[config.mk]
export PLATFORM = ihp-sg13g2
export DESIGN_NAME = multi_digit_lock
export DESIGN_NICKNAME = d
export VERILOG_FILES = /design/src/rtl/multi_digit_lock.sv
export SDC_FILE = /design/constraint.sdc
export NUM_CORES = 1
export LEC_CHECK = 0
export BUFFER_PORTS_ARGS = -buffer_cell sg13g2_buf_4
export CAP_MARGIN = 20
export CORE_MARGIN = 20
export CORE_UTILIZATION = 55
export DETAILED_ROUTE_END_ITERATION = 7
export GPL_TIMING_DRIVEN = 0
export PLACE_DENSITY = 0.77
export SYNTH_ARGS = -nofsm -noshare
export SYNTH_HDL_FRONTEND = slang
export SYNTH_SLANG_ARGS = --single-unit
[constraint.sdc]
create_clock -name clk -period 1.8 [get_ports clk]
set_clock_uncertainty 0.05 [all_clocks]
set_input_delay 0.09 -clock clk [delete_from_list [all_inputs] [get_ports clk]]
set_output_delay 0.09 -clock clk [all_outputs]
set_load 0.005 [all_outputs]
[src/rtl/multi_digit_lock.sv]
// multi_digit_lock: programmable multi-digit code lock with retry counting,
// timed lockout and in-field re-programming of the stored code.
//
// Ports:
//   clk        - rising-edge clock
//   reset_n    - asynchronous active-low reset
//   digit_in   - digit value, sampled on cycles with enter=1
//   enter      - consume one digit per high cycle
//   clear      - abort partial entry / programming (beats enter)
//   relock     - leave UNLOCKED (beats prog_en)
//   prog_en    - with enter while UNLOCKED, start programming a new code
//   locked     - high unless UNLOCKED or PROGRAM
//   unlocked   - high in UNLOCKED or PROGRAM
//   lockout    - high while locked out after too many failures
//   error      - one-cycle pulse on a failed attempt
//   digit_idx  - digits captured in the current sequence
//   fail_count - consecutive failed attempts
module multi_digit_lock #(
  parameter int unsigned DIGIT_W        = 4,
  parameter int unsigned CODE_LEN       = 4,
  parameter int unsigned MAX_TRIES      = 3,
  parameter int unsigned LOCKOUT_CYCLES = 16,
  parameter logic [CODE_LEN*DIGIT_W-1:0] DEFAULT_CODE = {4'h1, 4'h0, 4'h1, 4'h1}
) (
  input  logic                              clk,
  input  logic                              reset_n,
  input  logic [DIGIT_W-1:0]                digit_in,
  input  logic                              enter,
  input  logic                              clear,
  input  logic                              relock,
  input  logic                              prog_en,
  output logic                              locked,
  output logic                              unlocked,
  output logic                              lockout,
  output logic                              error,
  output logic [$clog2(CODE_LEN+1)-1:0]     digit_idx,
  output logic [$clog2(MAX_TRIES+1)-1:0]    fail_count
);

  localparam int unsigned CODE_W = CODE_LEN * DIGIT_W;
  localparam int unsigned IDX_W  = $clog2(CODE_LEN + 1);
  localparam int unsigned FC_W   = $clog2(MAX_TRIES + 1);
  localparam int unsigned TMR_W  = $clog2(LOCKOUT_CYCLES + 1);

  typedef enum logic [1:0] {StEntry, StUnlocked, StProgram, StLockout} state_e;

  state_e             state_q, state_d;
  logic [CODE_W-1:0]  code_q, code_d;
  logic [CODE_W-1:0]  shadow_q, shadow_d;
  logic               mismatch_q, mismatch_d;
  logic [TMR_W-1:0]   timer_q, timer_d;
  logic [IDX_W-1:0]   idx_q, idx_d;
  logic [FC_W-1:0]    fail_q, fail_d;
  logic               error_q, error_d;

  logic [DIGIT_W-1:0] cur_digit;
  logic [CODE_W-1:0]  shadow_wr;
  logic               last_digit;
  logic               mism_all;

  // State register
  always_ff @(posedge clk or negedge reset_n) begin
    if (!reset_n) begin
      state_q    <= StEntry;
      code_q     <= DEFAULT_CODE;
      shadow_q   <= '0;
      mismatch_q <= 1'b0;
      timer_q    <= '0;
      idx_q      <= '0;
      fail_q     <= '0;
      error_q    <= 1'b0;
    end else begin
      state_q    <= state_d;
      code_q     <= code_d;
      shadow_q   <= shadow_d;
      mismatch_q <= mismatch_d;
      timer_q    <= timer_d;
      idx_q      <= idx_d;
      fail_q     <= fail_d;
      error_q    <= error_d;
    end
  end

  // Next state and datapath
  always_comb begin
    // Digit 0 lives in the MSBs of both code_q and shadow_q.
    cur_digit = '0;
    shadow_wr = shadow_q;
    for (int unsigned i = 0; i < CODE_LEN; i++) begin
      if (idx_q == IDX_W'(i)) begin
        cur_digit = code_q[(CODE_LEN-1-i)*DIGIT_W +: DIGIT_W];
        shadow_wr[(CODE_LEN-1-i)*DIGIT_W +: DIGIT_W] = digit_in;
      end
    end
    last_digit = (idx_q == IDX_W'(CODE_LEN - 1));
    mism_all   = mismatch_q | (digit_in != cur_digit);

    state_d    = state_q;
    code_d     = code_q;
    shadow_d   = shadow_q;
    mismatch_d = mismatch_q;
    timer_d    = timer_q;
    idx_d      = idx_q;
    fail_d     = fail_q;
    error_d    = 1'b0;

    unique case (state_q)
      StEntry: begin
        if (clear) begin
          idx_d      = '0;
          mismatch_d = 1'b0;
        end else if (enter) begin
          if (last_digit) begin
            idx_d      = '0;
            mismatch_d = 1'b0;
            if (!mism_all) begin
              state_d = StUnlocked;
              fail_d  = '0;
            end else begin
              error_d = 1'b1;
              if (fail_q < FC_W'(MAX_TRIES)) fail_d = fail_q + 1'b1;
              if (fail_d == FC_W'(MAX_TRIES)) begin
                state_d = StLockout;
                timer_d = TMR_W'(LOCKOUT_CYCLES);
              end
            end
          end else begin
            idx_d      = idx_q + 1'b1;
            mismatch_d = mism_all;
          end
        end
      end
      StUnlocked: begin
        if (relock) begin
          state_d = StEntry;
          idx_d   = '0;
        end else if (prog_en && enter) begin
          state_d = StProgram;
          idx_d   = '0;
        end
      end
      StProgram: begin
        if (clear) begin
          state_d = StUnlocked;
          idx_d   = '0;
        end else if (enter) begin
          shadow_d = shadow_wr;
          if (last_digit) begin
            code_d  = shadow_wr;
            idx_d   = '0;
            state_d = StUnlocked;
          end else begin
            idx_d = idx_q + 1'b1;
          end
        end
      end
      StLockout: begin
        // timer==1 is the last lockout cycle; all user inputs ignored here.
        if (timer_q <= TMR_W'(1)) begin
          timer_d = '0;
          state_d = StEntry;
          fail_d  = '0;
          idx_d   = '0;
        end else begin
          timer_d = timer_q - 1'b1;
        end
      end
      default: state_d = StEntry;
    endcase
  end

  // Outputs, decoded from registered state
  always_comb begin
    unlocked   = (state_q == StUnlocked) || (state_q == StProgram);
    locked     = !unlocked;
    lockout    = (state_q == StLockout);
    error      = error_q;
    digit_idx  = idx_q;
    fail_count = fail_q;
  end

endmodule

Word level (Yosys, flattened, before mapping). Cells that the tools add are included.

Flip-flop bits (word level): 46. Output and inout bits: 9. Word-level logic and storage cells: 102.

Multiplexer cells: 53. Bitwise gates (word level): 2. Magnitude comparators: 2. Equal/unequal tests: 19. $add $sub $neg: 3. Reduce and logical (&&, ||, !) cells: 15.

Operators with widths (number): $mux 2 (21); $mux 4 (8); $mux 5 (6); $mux 3 (6); $ne 3x3->1 const B (4); $ne 2x2->1 const B (5); $pmux 5 s2 (1); $pmux 3 s3 (1); $mux 1 (8); $pmux 2 s4 (1); $reduce_and 8->1 (1); $eq 2x2->1 const B (3); $eq 3x2->1 const B (2); $reduce_and 3->1 (2); $reduce_and 6->1 (1); $le 5x1->1 const B (1); $reduce_and 5->1 (1); $sub 5x1->5 const B (1); $ne 4x4->1 (1); $pmux 2 s2 (1); $reduce_and 4->1 (1); $reduce_bool 2->1 (2); $add 3x1->3 const B (1); $eq 3x1->1 const B (1); 14 further kinds (14).

Depth between registers and ports, before layout. Gate-level depths: netlist of the first run.

Depth after elaboration: 19. Mapped depth: 8.

Worst setup path after synthesis of the first run. Ideal clock, no wire load.

Path kind: reg-to-reg. Start: reg idx_q[0], in the netlist digit_idx[0]. End: reg timer_q[1]. Buffers on the path: 1. Required time: 1.612 ns. Period minus slack after synthesis: 1.374 ns. Arrival: 1.185 ns. Stages on the path, launching flop included: 8. Setup time: 0.138 ns. Setup slack: 0.426 ns. Path through: dfrbpq_1 buf_16 mux4_1 o21ai_1 nand3b_1 a21o_1 or2_2 a221oi_1.

Word-level cells in the longest chain between the ends: 9.

Ends and longest elaborated chain: start: declaration (line 52) `logic [IDX_W-1:0] idx_q, idx_d;`; start signal: assignment (line 78) `idx_q <= idx_d;`; $logic_not 3->1 (line 90) `if (idx_q == IDX_W'(i)) begin`; $mux 4 (4 in a row) (line 90); $ne 4x4->1 (line 96) `mism_all = mismatch_q | (digit_in != cur_digit);`; $or 1x1->1 (line 96); $ne 2x2->1 (no line); $reduce_and 6->1 (no line) *; end signal: assignment (line 77) `timer_q <= timer_d;`; end: declaration (line 51) `logic [TMR_W-1:0] timer_q, timer_d;`.

Mark *: on every way between the ends. The rest lies on a longest branch, timed or not. A chain may end at the register's enable or synchronous reset.

Worst setup path after layout of the first run.
Start: reg idx_q[1], in the netlist digit_idx[1]. End: reg code_q[2].

Word-level cells in the longest chain between the ends: 2.

Ends and longest elaborated chain: $eq 3x2->1 * (line 90, 95); $reduce_and 4->1 (no line) / $mux 4 (equally long branches); end signal: assignment (line 74) `code_q <= code_d;`; end: declaration (line 48) `logic [CODE_W-1:0] code_q, code_d;`.

Marks and branches as above.

==> results.md, run 1 <==
* Status: complete, no violations
* 1st-iter DRT viols at 79
* #FFs+latches synth at 42
* Final Cell Area at 4560 um2
* Hold Slack at roughly 0.018 ns
* Final ANT Viol Nets at 0
* H-Tree Depth at 3
* Setup crit end kind: register
* Post-synthesis mux area share at 0.151
* R2r worst-path depth at 7
* Switching Share at 0.182
* Worst setup margin at about 0.11 ns
* Total track usage at 0.0626
* Routability cong. at 0.467
* R2R Setup Slk at between 0.1 and 0.15 ns
* Compound-Gate Fraction of Synth Area at 0.109
* Dpl ws at -0.00731 ns
* Antenna cell count at 0
* Avg Cell Area, Syn at 18.7 um2
* MaxCap Viol Count at 0
* Hold Startpoint: enter
* Cts bufs inserted at 9
* Die footprint at about 16000 um2
* Worst setup path class: reg2reg
* Layout fillers at 310
* Drt drc at 0
* Post-synthesis simple-gate area fraction at 0.161
* Setup violators final at 0
* Clk pwr share at 0.196
* Synth-to-layout area growth at 13.8%
* Placed Cells at approximately 250
* Gate Count Post-Synth at 215
* CTS tree: done
* Fraction of layout cells with a size suffix above 1 at 0.144
* Cell variety after synth at 29
* Initial antenna violation count at 0
* Dpl hpwl at about 5.2 mm
* Cell taking the most area after synthesis: dfrbpq_1
* Critical Path AT at ~1.8 ns
* Top cell type's share of synthesized area at 0.513
* Hold path depth at 3
* Switching pwr at about 0.38 mW
* Crit path from: digit_idx[1]$_DFFE_PN0P_
* Comb power frac at 0.112
* Die width at between 100 and 150 um
* Register area at 2060 um2
* Largest net degree at the start of global routing at 9
* Max-slew headroom at 0.886
* Reg power frac at 0.692
* Metal3 routed WL at ~3.2 mm
* Metal2 WL at about 3.7 mm
* Max Fanout on Critical Path at 8
* Fmax at ~600 MHz
* Reg clk slew, reported paths at roughly 0.050 ns
* Hold Crit Class: in2reg
* Die height at 125 um
* Initial Util at 0.595
* First-pass GRT wire length at 10.9 mm
* Layout net count at 269
* Wire per inst at approximately 26 um
* Final Hold Viols at 0
* Hold endpoint: digit_idx[0]$_DFFE_PN0P_
* Largest family of logic cells by synthesized area: simple AND/OR/NAND/NOR gates
* Cell area after synthesis at 4010 um2
* YS warnings at 1
* Least-Margin Pin Slew at around 0.29 ns
* Taps Inserted at 0
* Sequential fraction of the synthesis area at 0.513
* Max-fanout violation count at 0
* Top post-synthesis cells by area: dfrbpq_1, mux2_1, o21ai_1
* Critical Path RT at around 1.9 ns
* CTS sink cnt at 42
* CP Launch Type: register
* Max-slew violations at 0
* Vias/cell at roughly 6.4
* Multi-input gate area at ~1700 um2
* Worst IR Drop VDD at just over 5 mV
* Placement row count at 21
* Leakage at between 150 and 200 nW
* Syn Nets at 225
* Post-Layout Cell Count at roughly 260
* Placed Area at 4350 um2
* GRT Residual Overflow at 0
* Pwr Density at approximately 460 nW/um2
* RR Endpoint: code_q[2]$_DFFE_PN0P_
* Vias at 1693
* Main flop type after synthesis: dfrbpq_1
* RR Startpoint: digit_idx[1]$_DFFE_PN0P_
* Vias in the first global route at about 1800
* Skew-Pair Late Insertion Delay at between 0.2 and 0.25 ns
* Core Area at between 6000 and 7000 um2
* Int Power at 1.71 mW
* XOR/XNOR share of the synthesized area at 0.0109
* Fin crit share at 0.936
* Fin crit period at ~1.7 ns
* First-pass DRT Iterations at 4
* RSZ-0062 raised after global routing: no
* Metal4 WL at about 110 um
* Final WL at between 6 and 7 mm
* PortBufs at 17
* CTS Buffer Depth at 2
* Root Driver: buf_4
* Top-level I/O count at 19
-- state kept, by name, indices dropped and copies added, names as in the netlist --
| name | cells |
|---|---|
| shadow_q | 12 |
| state_q | 2 |
| digit_idx | 3 |
| error | 1 |
| mismatch_q | 1 |
| code_q | 16 |
| fail_count | 2 |
| timer_q | 5 |
-- through the flow --
| stage | TNS, ns | util | power (mW) |
|---|---|---|---|
| after floorplan | 0 | - | 1.60 |
| after global placement | 0 | 0.631 | 1.68 |
| after detailed placement | -0.00731 | 0.645 | 1.69 |
| after CTS | 0 | 0.672 | 2.10 |
| after global routing | 0 | 0.676 | 2.17 |
| final | 0 | 0.676 | 2.10 |
-- worst max path at each step --
stage | endpoint | slack, ns | cells past startpoint
after floorplan | timer_q[1]$_DFFE_PN0P_ | 0.43 | 7
after global placement | timer_q[4]$_DFFE_PN0P_ | 0.29 | 6
final | code_q[2]$_DFFE_PN0P_ | 0.11 | 7
after CTS | timer_q[4]$_DFFE_PN0P_ | 0.000006 | 7
after global routing | timer_q[1]$_DFFE_PN0P_ | 0.01 | 8
after detailed placement | timer_q[1]$_DFFE_PN0P_ | -0.007 | 8
-- synth_stat cells (2+ instances only) --
cell	count
or2_1	2
buf_1	4
a221oi_1	5
a21oi_1	8
and2_1	6
nor2_1	12
nand2b_1	3
o21ai_1	26
nand2_1	21
a22oi_1	3
dfrbpq_1	42
nand3_1	5
buf_2	2
mux4_1	4
and3_1	4
xnor2_1	2
a21o_1	2
nand3b_1	4
nor4_1	4
nor3_2	2
nor3_1	7
inv_1	16
mux2_1	25
-- layout by cell type (no fill, tap or decap), types with 4 or more instances in the layout --
| master | n |
|---|---|
| o21ai_1 | 26 |
| nand3_1 | 5 |
| nand2_1 | 21 |
| mux2_1 | 25 |
| buf_2 | 5 |
| a221oi_1 | 5 |
| a21oi_1 | 8 |
| mux4_1 | 4 |
| buf_1 | 15 |
| and2_1 | 6 |
| nand3b_1 | 4 |
| inv_1 | 22 |
| buf_4 | 27 |
| nor4_1 | 4 |
| and3_1 | 4 |
| nor3_1 | 7 |
| dfrbpq_1 | 41 |
| nor2_1 | 12 |
-- layout make-up --
cell class / count / share of cell area
Clock buffer: 9 / 0.0286
Multi-Input combinational cell: 148 / 0.380
Buffer: 9 / 0.0286
Inverter: 16 / 0.0191
Timing Repair Buffer: 33 / 0.0847
Sequential cell: 42 / 0.451
Clock inverter: 6 / 0.00716
-- worst max-delay path, cell delays in order (launching register included) --
cell,delay [ns]
dfrbpq_1,0.24
buf_8,0.11
buf_2,0.14
nand3b_1,0.18
nor3_2,0.28
buf_1,0.19
buf_1,0.20
mux2_1,0.20
-- cell families after synthesis --
group                     Yosys count
AOI/OAI and AO/OA                  44
xor gates and xnor gates            3
buffers and inverters              25
DFF                                42
muxes                              29
and+or+nand+nor                    72
-- repair_timing --
action,in CTS,in global routing
pin swaps,0,2
hold buffers,1,1
setup buffers,0,1
endpoints found under the setup margin,8,16
resized for setup,1,2
endpoints found under the hold margin,1,1
-- power by group through the flow --
| stage | clock, mW | combinational, mW | sequential, mW |
|---|---|---|---|
| finish | 0.411 | 0.235 | 1.45 |
| floorplan | 0 | 0.148 | 1.45 |
| CTS | 0.416 | 0.234 | 1.45 |
| detailed placement | 0 | 0.230 | 1.47 |
| global route | 0.450 | 0.261 | 1.46 |
| global placement | 0 | 0.218 | 1.46 |
-- routing by layer --
metal,up-vias,global-route usage,part of all wire
Metal5,-,0,0
Metal4,0,0,0.016
Metal3,26,0.103,0.46
Metal2,775,0.154,0.53
Metal1,892,-,-
Power figures use the tool's default switching activity.
==> inputs of run 2 (changes only) <==
--- a/config.mk
+++ b/config.mk
@@ -12,6 +12,7 @@
 export DETAILED_ROUTE_END_ITERATION = 7
 export GPL_TIMING_DRIVEN = 0
 export PLACE_DENSITY = 0.77
+export REMOVE_ABC_BUFFERS = 1
 export SYNTH_ARGS = -nofsm -noshare
 export SYNTH_HDL_FRONTEND = slang
 export SYNTH_SLANG_ARGS = --single-unit
==> run 2 against run 1 <==
Net effect: global-route usage down 0.10 points; count of clock-buffer cells in the layout unchanged; sequential share of layout area up 0.71 points; utilization down 1.1 points; cell count down 1.5%; maximum frequency up 0.92%; first-iteration DRC count down 5.1%; non-clock buffer count down 4; design area down 1.6%.
==> results.md, run 2 (synthesis results as in run 1) <==
* Leakage at 168 nW (was 166 nW)
* Wire per inst at 26.3 um (about the same)
* Setup violators final at 0 (unchanged)
* Int Power at 1.71 mW (about the same)
* Cts bufs inserted at 9 (unchanged)
* Final WL at 6.81 mm (was 6.93 mm)
* Total Neg Setup Slack at 0 ns (unchanged)
* CTS sink cnt at 42 (unchanged)
* Switching pwr at 0.384 mW (was 0.381 mW)
* Antenna cell count at 0 (unchanged)
* Worst setup path class: reg2reg (unchanged)
* Drt drc at 0 (unchanged)
* RSZ-0062 raised after global routing: no (unchanged)
* Vias/cell at 6.73 (was 6.44)
* R2R Setup Slk at 0.13 ns (was 0.11 ns)
* Reg clk slew, reported paths at 0.05 ns (about the same)
* Fin crit share at 0.928 (was 0.936)
* Fin crit period at 1.67 ns (was 1.69 ns)
* CTS tree: done (unchanged)
* MaxCap Viol Count at 0 (unchanged)
* Die width at 125 um (unchanged)
* Final Cell Area at 4490 um2 (was 4560 um2)
* Top cell by count, worst path: o21ai_1 (was buf_1)
* Crit path buf inv count at 1 (was 4)
* H-Tree Depth at 3 (unchanged)
* Root Driver: buf_4 (unchanged)
* Layout net count at 265 (was 269)
* Most frequent cells in the layout: dfrbpq_1, buf_4, o21ai_1 (unchanged)
* Top reg by flops: code_q (unchanged)
* Most common cell after layout, fill and taps aside: dfrbpq_1 (unchanged)
* Pwr Density at 466 nW/um2 (was 459 nW/um2)
* Vias in the first global route at 1749 (was 1758)
* Max-slew violations at 0 (unchanged)
* Taps Inserted at 0 (unchanged)
* Largest net degree at the start of global routing at 9 (unchanged)
* 1st-iter DRT viols at 75 (was 79)
* CTS Buffer Depth at 2 (unchanged)
* Slowest-stage cell, CP: mux4_1 (was nor3_2)
* Die height at 125 um (unchanged)
* Placement row count at 21 (unchanged)
* Die footprint at 15700 um2 (unchanged)
* Switching Share at 0.184 (was 0.182)
* GRT Residual Overflow at 0 (unchanged)
* First-pass DRT Iterations at 4 (unchanged)
* Initial antenna violation count at 0 (unchanged)
* First-pass GRT wire length at 10.8 mm (was 10.9 mm)
* Routability cong. at 0.493 (was 0.467)
* CP peak stage delay at 0.33 ns (was 0.28 ns)
* CP Launch Type: register (unchanged)
* Flip-flop count of the largest register after layout at 16 (unchanged)
* Vias at 1744 (was 1693)
* Placed Area at 4260 um2 (was 4350 um2)
* Top-level I/O count at 19 (unchanged)
* Skew-Pair Late Insertion Delay at 0.23 ns (about the same)
* Max-slew headroom at 0.860 (was 0.886)
* Fraction of layout cells with a size suffix above 1 at 0.120 (was 0.144)
* Largest registers: code_q: 16 flops, shadow_q: 12 flops, timer_q: 5 flops (unchanged)
* Dpl hpwl at 4.83 mm (was 5.19 mm)
* PortBufs at 18 (was 17)
* Status: complete, no violations (unchanged)
* Critical Path RT at 1.85 ns (was 1.87 ns)
* Final Hold Viols at 0 (unchanged)
* Synth-to-layout area growth at 11.9% (was 13.8%)
* CP cell instances: buf_1 > mux4_1 > a21o_1 > a221oi_1 > o21ai_1 > o21ai_1 (was buf_8 > buf_2 > nand3b_1 > nor3_2 > buf_1 > buf_1 > mux2_1)
* Comb power frac at 0.109 (was 0.112)
* Reg power frac at 0.692 (about the same)
* Max Fanout on Critical Path at 8 (unchanged)
* Top Family by Delay on Critical Path: compound AO/OA/AOI/OAI gates (was buffers and inverters)
* Hold Crit Class: in2reg (unchanged)
* Final ANT Viol Nets at 0 (unchanged)
* Worst IR Drop VDD at 2.71 mV (was 5.08 mV)
* Least-Margin Pin Slew at 0.350 ns (was 0.287 ns)
* Total track usage at 0.0616 (was 0.0626)
* Initial Util at 0.595 (unchanged)
* Max-fanout violation count at 0 (unchanged)
* Final core utilization at 0.665 (was 0.676)
* Fmax at 599 MHz (was 593 MHz)
* Setup crit end kind: register (unchanged)
* Core Area at 6740 um2 (unchanged)
* Critical Path AT at 1.72 ns (was 1.75 ns)
* Clk pwr share at 0.199 (was 0.196)
[run 2: changes by cell type in the layout (fill, tap and decap cells not counted), sizes merged]
cell	before	now
dlygate4sd3	2	4
buf	49	43
[run 2: power groups by stage]
| stage | Clock, mW | Combinational [mW] | Sequential (mW) |
|---|---|---|---|
| after global placement | 0 | 0.199 | 1.47 |
| after global routing | 0.456 | 0.255 | 1.45 |
| final | 0.415 | 0.229 | 1.45 |
| after CTS | 0.426 | 0.228 | 1.45 |
| after floorplan | 0 | 0.131 | 1.45 |
| after detailed placement | 0 | 0.220 | 1.46 |
[run 2: final cells by class]
class	count	area [um2]
inverter	16	87.1
clock inverter	6	32.7
fill	325	2260
clock buffer	9	131
sequential	42	2060
multi-input combinational	148	1730
timing repair buffer	38	445
[run 2: timing repair]
action                                  4_1_cts  5_1_grt
setup buffers                                 0        0
gates resized for setup                       0        1
hold buffers                                  2        2
endpoints found under the hold margin         2        2
endpoints found under the setup margin        0        2
[run 2: per-layer routing]
| metal | up-vias | GRT usage | wire length [um] |
|---|---|---|---|
| Metal1 | 885 | - | - |
| Metal2 | 809 | 0.147 | 3280 |
| Metal3 | 50 | 0.103 | 3290 |
| Metal4 | 0 | 0.00119 | 236 |
| Metal5 | - | 0 | 0 |
[run 2: worst paths after layout]
kind                                          start                         to  depth (start not counted)
max reg2reg                digit_idx[1]$_DFFE_PN0P_     timer_q[4]$_DFFE_PN0P_                          6
min in group asynchronous                   reset_n    shadow_q[8]$_DFFE_PN0P_                          2
min reg2reg                shadow_q[12]$_DFFE_PN0P_     code_q[12]$_DFFE_PN1P_                          1
min                                     digit_in[1]    shadow_q[9]$_DFFE_PN0P_                          2
max                        digit_idx[1]$_DFFE_PN0P_     timer_q[4]$_DFFE_PN0P_                          6
max in group asynchronous                   reset_n  fail_count[1]$_DFFE_PN0P_                          4
[run 2: through the flow]
stage	total power [mW]	setup WS, ns	std cells	hold slack [ns]
after floorplan	1.58	0.383	206	0.112
after global placement	1.66	0.0764	224	0.205
after detailed placement	1.68	0.139	240	0.215
after CTS	2.10	0.0518	257	0.00598
after global routing	2.17	0.0228	259	0.0115
final	2.09	0.130	259	0.0250
==> inputs of run 3 (changes only) <==
--- a/config.mk
+++ b/config.mk
@@ -8,10 +8,10 @@
 export BUFFER_PORTS_ARGS = -buffer_cell sg13g2_buf_4
 export CAP_MARGIN = 20
 export CORE_MARGIN = 20
-export CORE_UTILIZATION = 55
+export CORE_UTILIZATION = 30
+export CTS_CLUSTER_SIZE = 5
 export DETAILED_ROUTE_END_ITERATION = 7
 export GPL_TIMING_DRIVEN = 0
-export PLACE_DENSITY = 0.77
 export REMOVE_ABC_BUFFERS = 1
 export SYNTH_ARGS = -nofsm -noshare
 export SYNTH_HDL_FRONTEND = slang
==> run 3 against run 2 <==
Net effect: critical endpoint is now timer_q[0]$_DFFE_PN0P_; global-route usage is 1.9 points lower; utilization is 31 points lower; critical path type unchanged; highest routed layer unchanged; cell count stayed put; hold slack worse by 0.0060 ns; flip-flop and latch count stayed put; setup slack worse by 0.0034 ns; routed wire length is 3.6% higher; die area is 54% higher; sequential share of layout area is 0.11 points higher; first-iteration DRC count is 16% higher; register-to-register slack hardly changed; count of clock-buffer cells in the layout stayed put.
==> results.md, run 3 (synthesis results as in run 1) <==
* Top-level I/O count at 19 (unchanged)
* Most frequent cells in the layout: dfrbpq_1, buf_4, o21ai_1 (unchanged)
* Critical Path RT at 1.83 ns (was 1.85 ns)
* Core Area at 12600 um2 (was 6740 um2)
* Worst IR Drop VDD at 4.90 mV (was 2.71 mV)
* MaxCap Viol Count at 0 (unchanged)
* Slowest-stage cell, CP: mux4_1 (unchanged)
* Final Cell Area at 4480 um2 (was 4490 um2)
* Die width at 156 um (was 125 um)
* Routability cong. at 0.484 (was 0.493)
* Root Driver: buf_4 (unchanged)
* Max Fanout on Critical Path at 8 (unchanged)
* Die height at 156 um (was 125 um)
* Skew-Pair Late Insertion Delay at 0.23 ns (about the same)
* Total track usage at 0.0429 (was 0.0616)
* RSZ-0062 raised after global routing: yes (was no)
* Metal3 routed WL at 3.35 mm (was 3.29 mm)
* Layout fillers at 800 (was 325)
* Crit path buf inv count at 1 (unchanged)
* Placement row count at 29 (was 21)
* Setup violators final at 0 (unchanged)
* Least-Margin Pin Slew at 0.324 ns (was 0.350 ns)
* Initial antenna violation count at 0 (unchanged)
* Largest registers: code_q: 16 flops, shadow_q: 12 flops, timer_q: 5 flops (unchanged)
* Wire per inst at 27.2 um (was 26.3 um)
* 1st-iter DRT viols at 87 (was 75)
* Pwr Total at 2.08 mW (was 2.09 mW)
* Max-fanout violation count at 0 (unchanged)
* CP cell instances: buf_1 > mux4_1 > o21ai_1 > nand3b_1 > a21o_1 > or2_2 > a221oi_1 (was buf_1 > mux4_1 > a21o_1 > a221oi_1 > o21ai_1 > o21ai_1)
* Leakage at 532 nW (was 168 nW)
* Max-slew violations at 0 (unchanged)
* Top Family by Delay on Critical Path: compound AO/OA/AOI/OAI gates (unchanged)
* Synth-to-layout area growth at 11.6% (was 11.9%)
* Final WL at 7.05 mm (was 6.81 mm)
* Critical Path AT at 1.71 ns (was 1.72 ns)
* GRT Residual Overflow at 0 (unchanged)
* Top reg by flops: code_q (unchanged)
* Metal2 WL at 3.56 mm (was 3.28 mm)
* CP Launch Type: register (unchanged)
* Fin crit share at 0.930 (was 0.928)
* Pwr Density at 466 nW/um2 (about the same)
* Largest net degree at the start of global routing at 9 (unchanged)
* Vias at 1702 (was 1744)
* Cts bufs inserted at 9 (unchanged)
* Total Neg Setup Slack at 0 ns (unchanged)
* Worst setup path class: reg2reg (unchanged)
* First-pass GRT wire length at 11.7 mm (was 10.8 mm)
* First-pass DRT Iterations at 4 (unchanged)
* Max-slew headroom at 0.871 (was 0.860)
* Most common cell after layout, fill and taps aside: dfrbpq_1 (unchanged)
* Die footprint at 24200 um2 (was 15700 um2)
* Fraction of layout cells with a size suffix above 1 at 0.116 (was 0.120)
* Drt drc at 0 (unchanged)
* Hold Slack at 0.0190 ns (was 0.0250 ns)
* Vias/cell at 6.57 (was 6.73)
* Dpl hpwl at 5.17 mm (was 4.83 mm)
* Metal4 WL at 141 um (was 236 um)
* CTS tree: done (unchanged)
* Placed Area at 4260 um2 (unchanged)
* Fin crit period at 1.67 ns (about the same)
* Vias in the first global route at 1813 (was 1749)
* CTS Buffer Depth at 2 (unchanged)
* Final Hold Viols at 0 (unchanged)
* Taps Inserted at 0 (unchanged)
* Final core utilization at 0.354 (was 0.665)
* Setup crit end kind: register (unchanged)
* CP peak stage delay at 0.34 ns (was 0.33 ns)
* CTS sink cnt at 42 (unchanged)
* Final ANT Viol Nets at 0 (unchanged)
* Status: complete, no violations (unchanged)
* H-Tree Depth at 3 (unchanged)
* Flip-flop count of the largest register after layout at 16 (unchanged)
* PortBufs at 18 (unchanged)
* Hold Crit Class: in2reg (unchanged)
* Reg clk slew, reported paths at 0.04 ns (was 0.05 ns)
* Layout net count at 265 (unchanged)
* Antenna cell count at 0 (unchanged)
* Fmax at 598 MHz (was 599 MHz)
* Initial Util at 0.318 (was 0.595)
run 3: timing repair:
action | CTS | global route
hold buffers | 2 | 1
gates resized for setup | 0 | 0
endpoints found under the setup margin | 0 | 5
hold endpoints to repair | 2 | 1
setup buffers | 0 | 1
run 3: layout make-up:
type | count | area, um2 | area share
Sequential cell | 42 | 2060 | 0.460
Inverter | 16 | 87.1 | 0.0195
Clock buffer | 9 | 131 | 0.0292
Multi-Input combinational cell | 148 | 1730 | 0.388
Timing Repair Buffer | 38 | 434 | 0.0969
Clock inverter | 6 | 32.7 | 0.00730
run 3: final timing paths:
| check | startpoint | end | slack [ns] | cells past startpoint |
|---|---|---|---|---|
| max | digit_idx[0]$_DFFE_PN0P_ | timer_q[0]$_DFFE_PN0P_ | 0.13 | 7 |
| min | digit_in[3] | shadow_q[11]$_DFFE_PN0P_ | 0.02 | 2 |
| max reg2reg | digit_idx[0]$_DFFE_PN0P_ | timer_q[0]$_DFFE_PN0P_ | 0.13 | 7 |
| min reg2reg | shadow_q[12]$_DFFE_PN0P_ | code_q[12]$_DFFE_PN1P_ | 0.23 | 1 |
| max in group asynchronous | reset_n | digit_idx[1]$_DFFE_PN0P_ | 0.79 | 4 |
| min in group asynchronous | reset_n | shadow_q[8]$_DFFE_PN0P_ | 0.36 | 2 |
run 3: where the power goes:
part / internal (mW) / switching (mW) / total, mW
registers: 1.39 / 0.0556 / 1.45
clock network: 0.194 / 0.218 / 0.412
logic: 0.122 / 0.105 / 0.227
total: 1.71 / 0.379 / 2.08
run 3: stage by stage:
stage,setup WS (ns),instances
after floorplan,0.383,206
after CTS,0.105,257
after global routing,-0.0133,259
after detailed placement,0.125,240
after global placement,0.0482,224
final,0.127,259
run 3: routing by layer:
metal   GRT usage  part of all wire
Metal2     0.0986              0.50
Metal3     0.0757              0.48
Metal4          0             0.020
Metal5          0                 0
run 3: worst register-to-register path, delay by kind of cell (launching register included):
kind,cells,stage delay (ns)
AOI/OAI and AO/OA,3,0.41
buffers and inverters,1,0.24
DFF,1,0.18
muxes,1,0.34
and+or+nand+nor,2,0.30
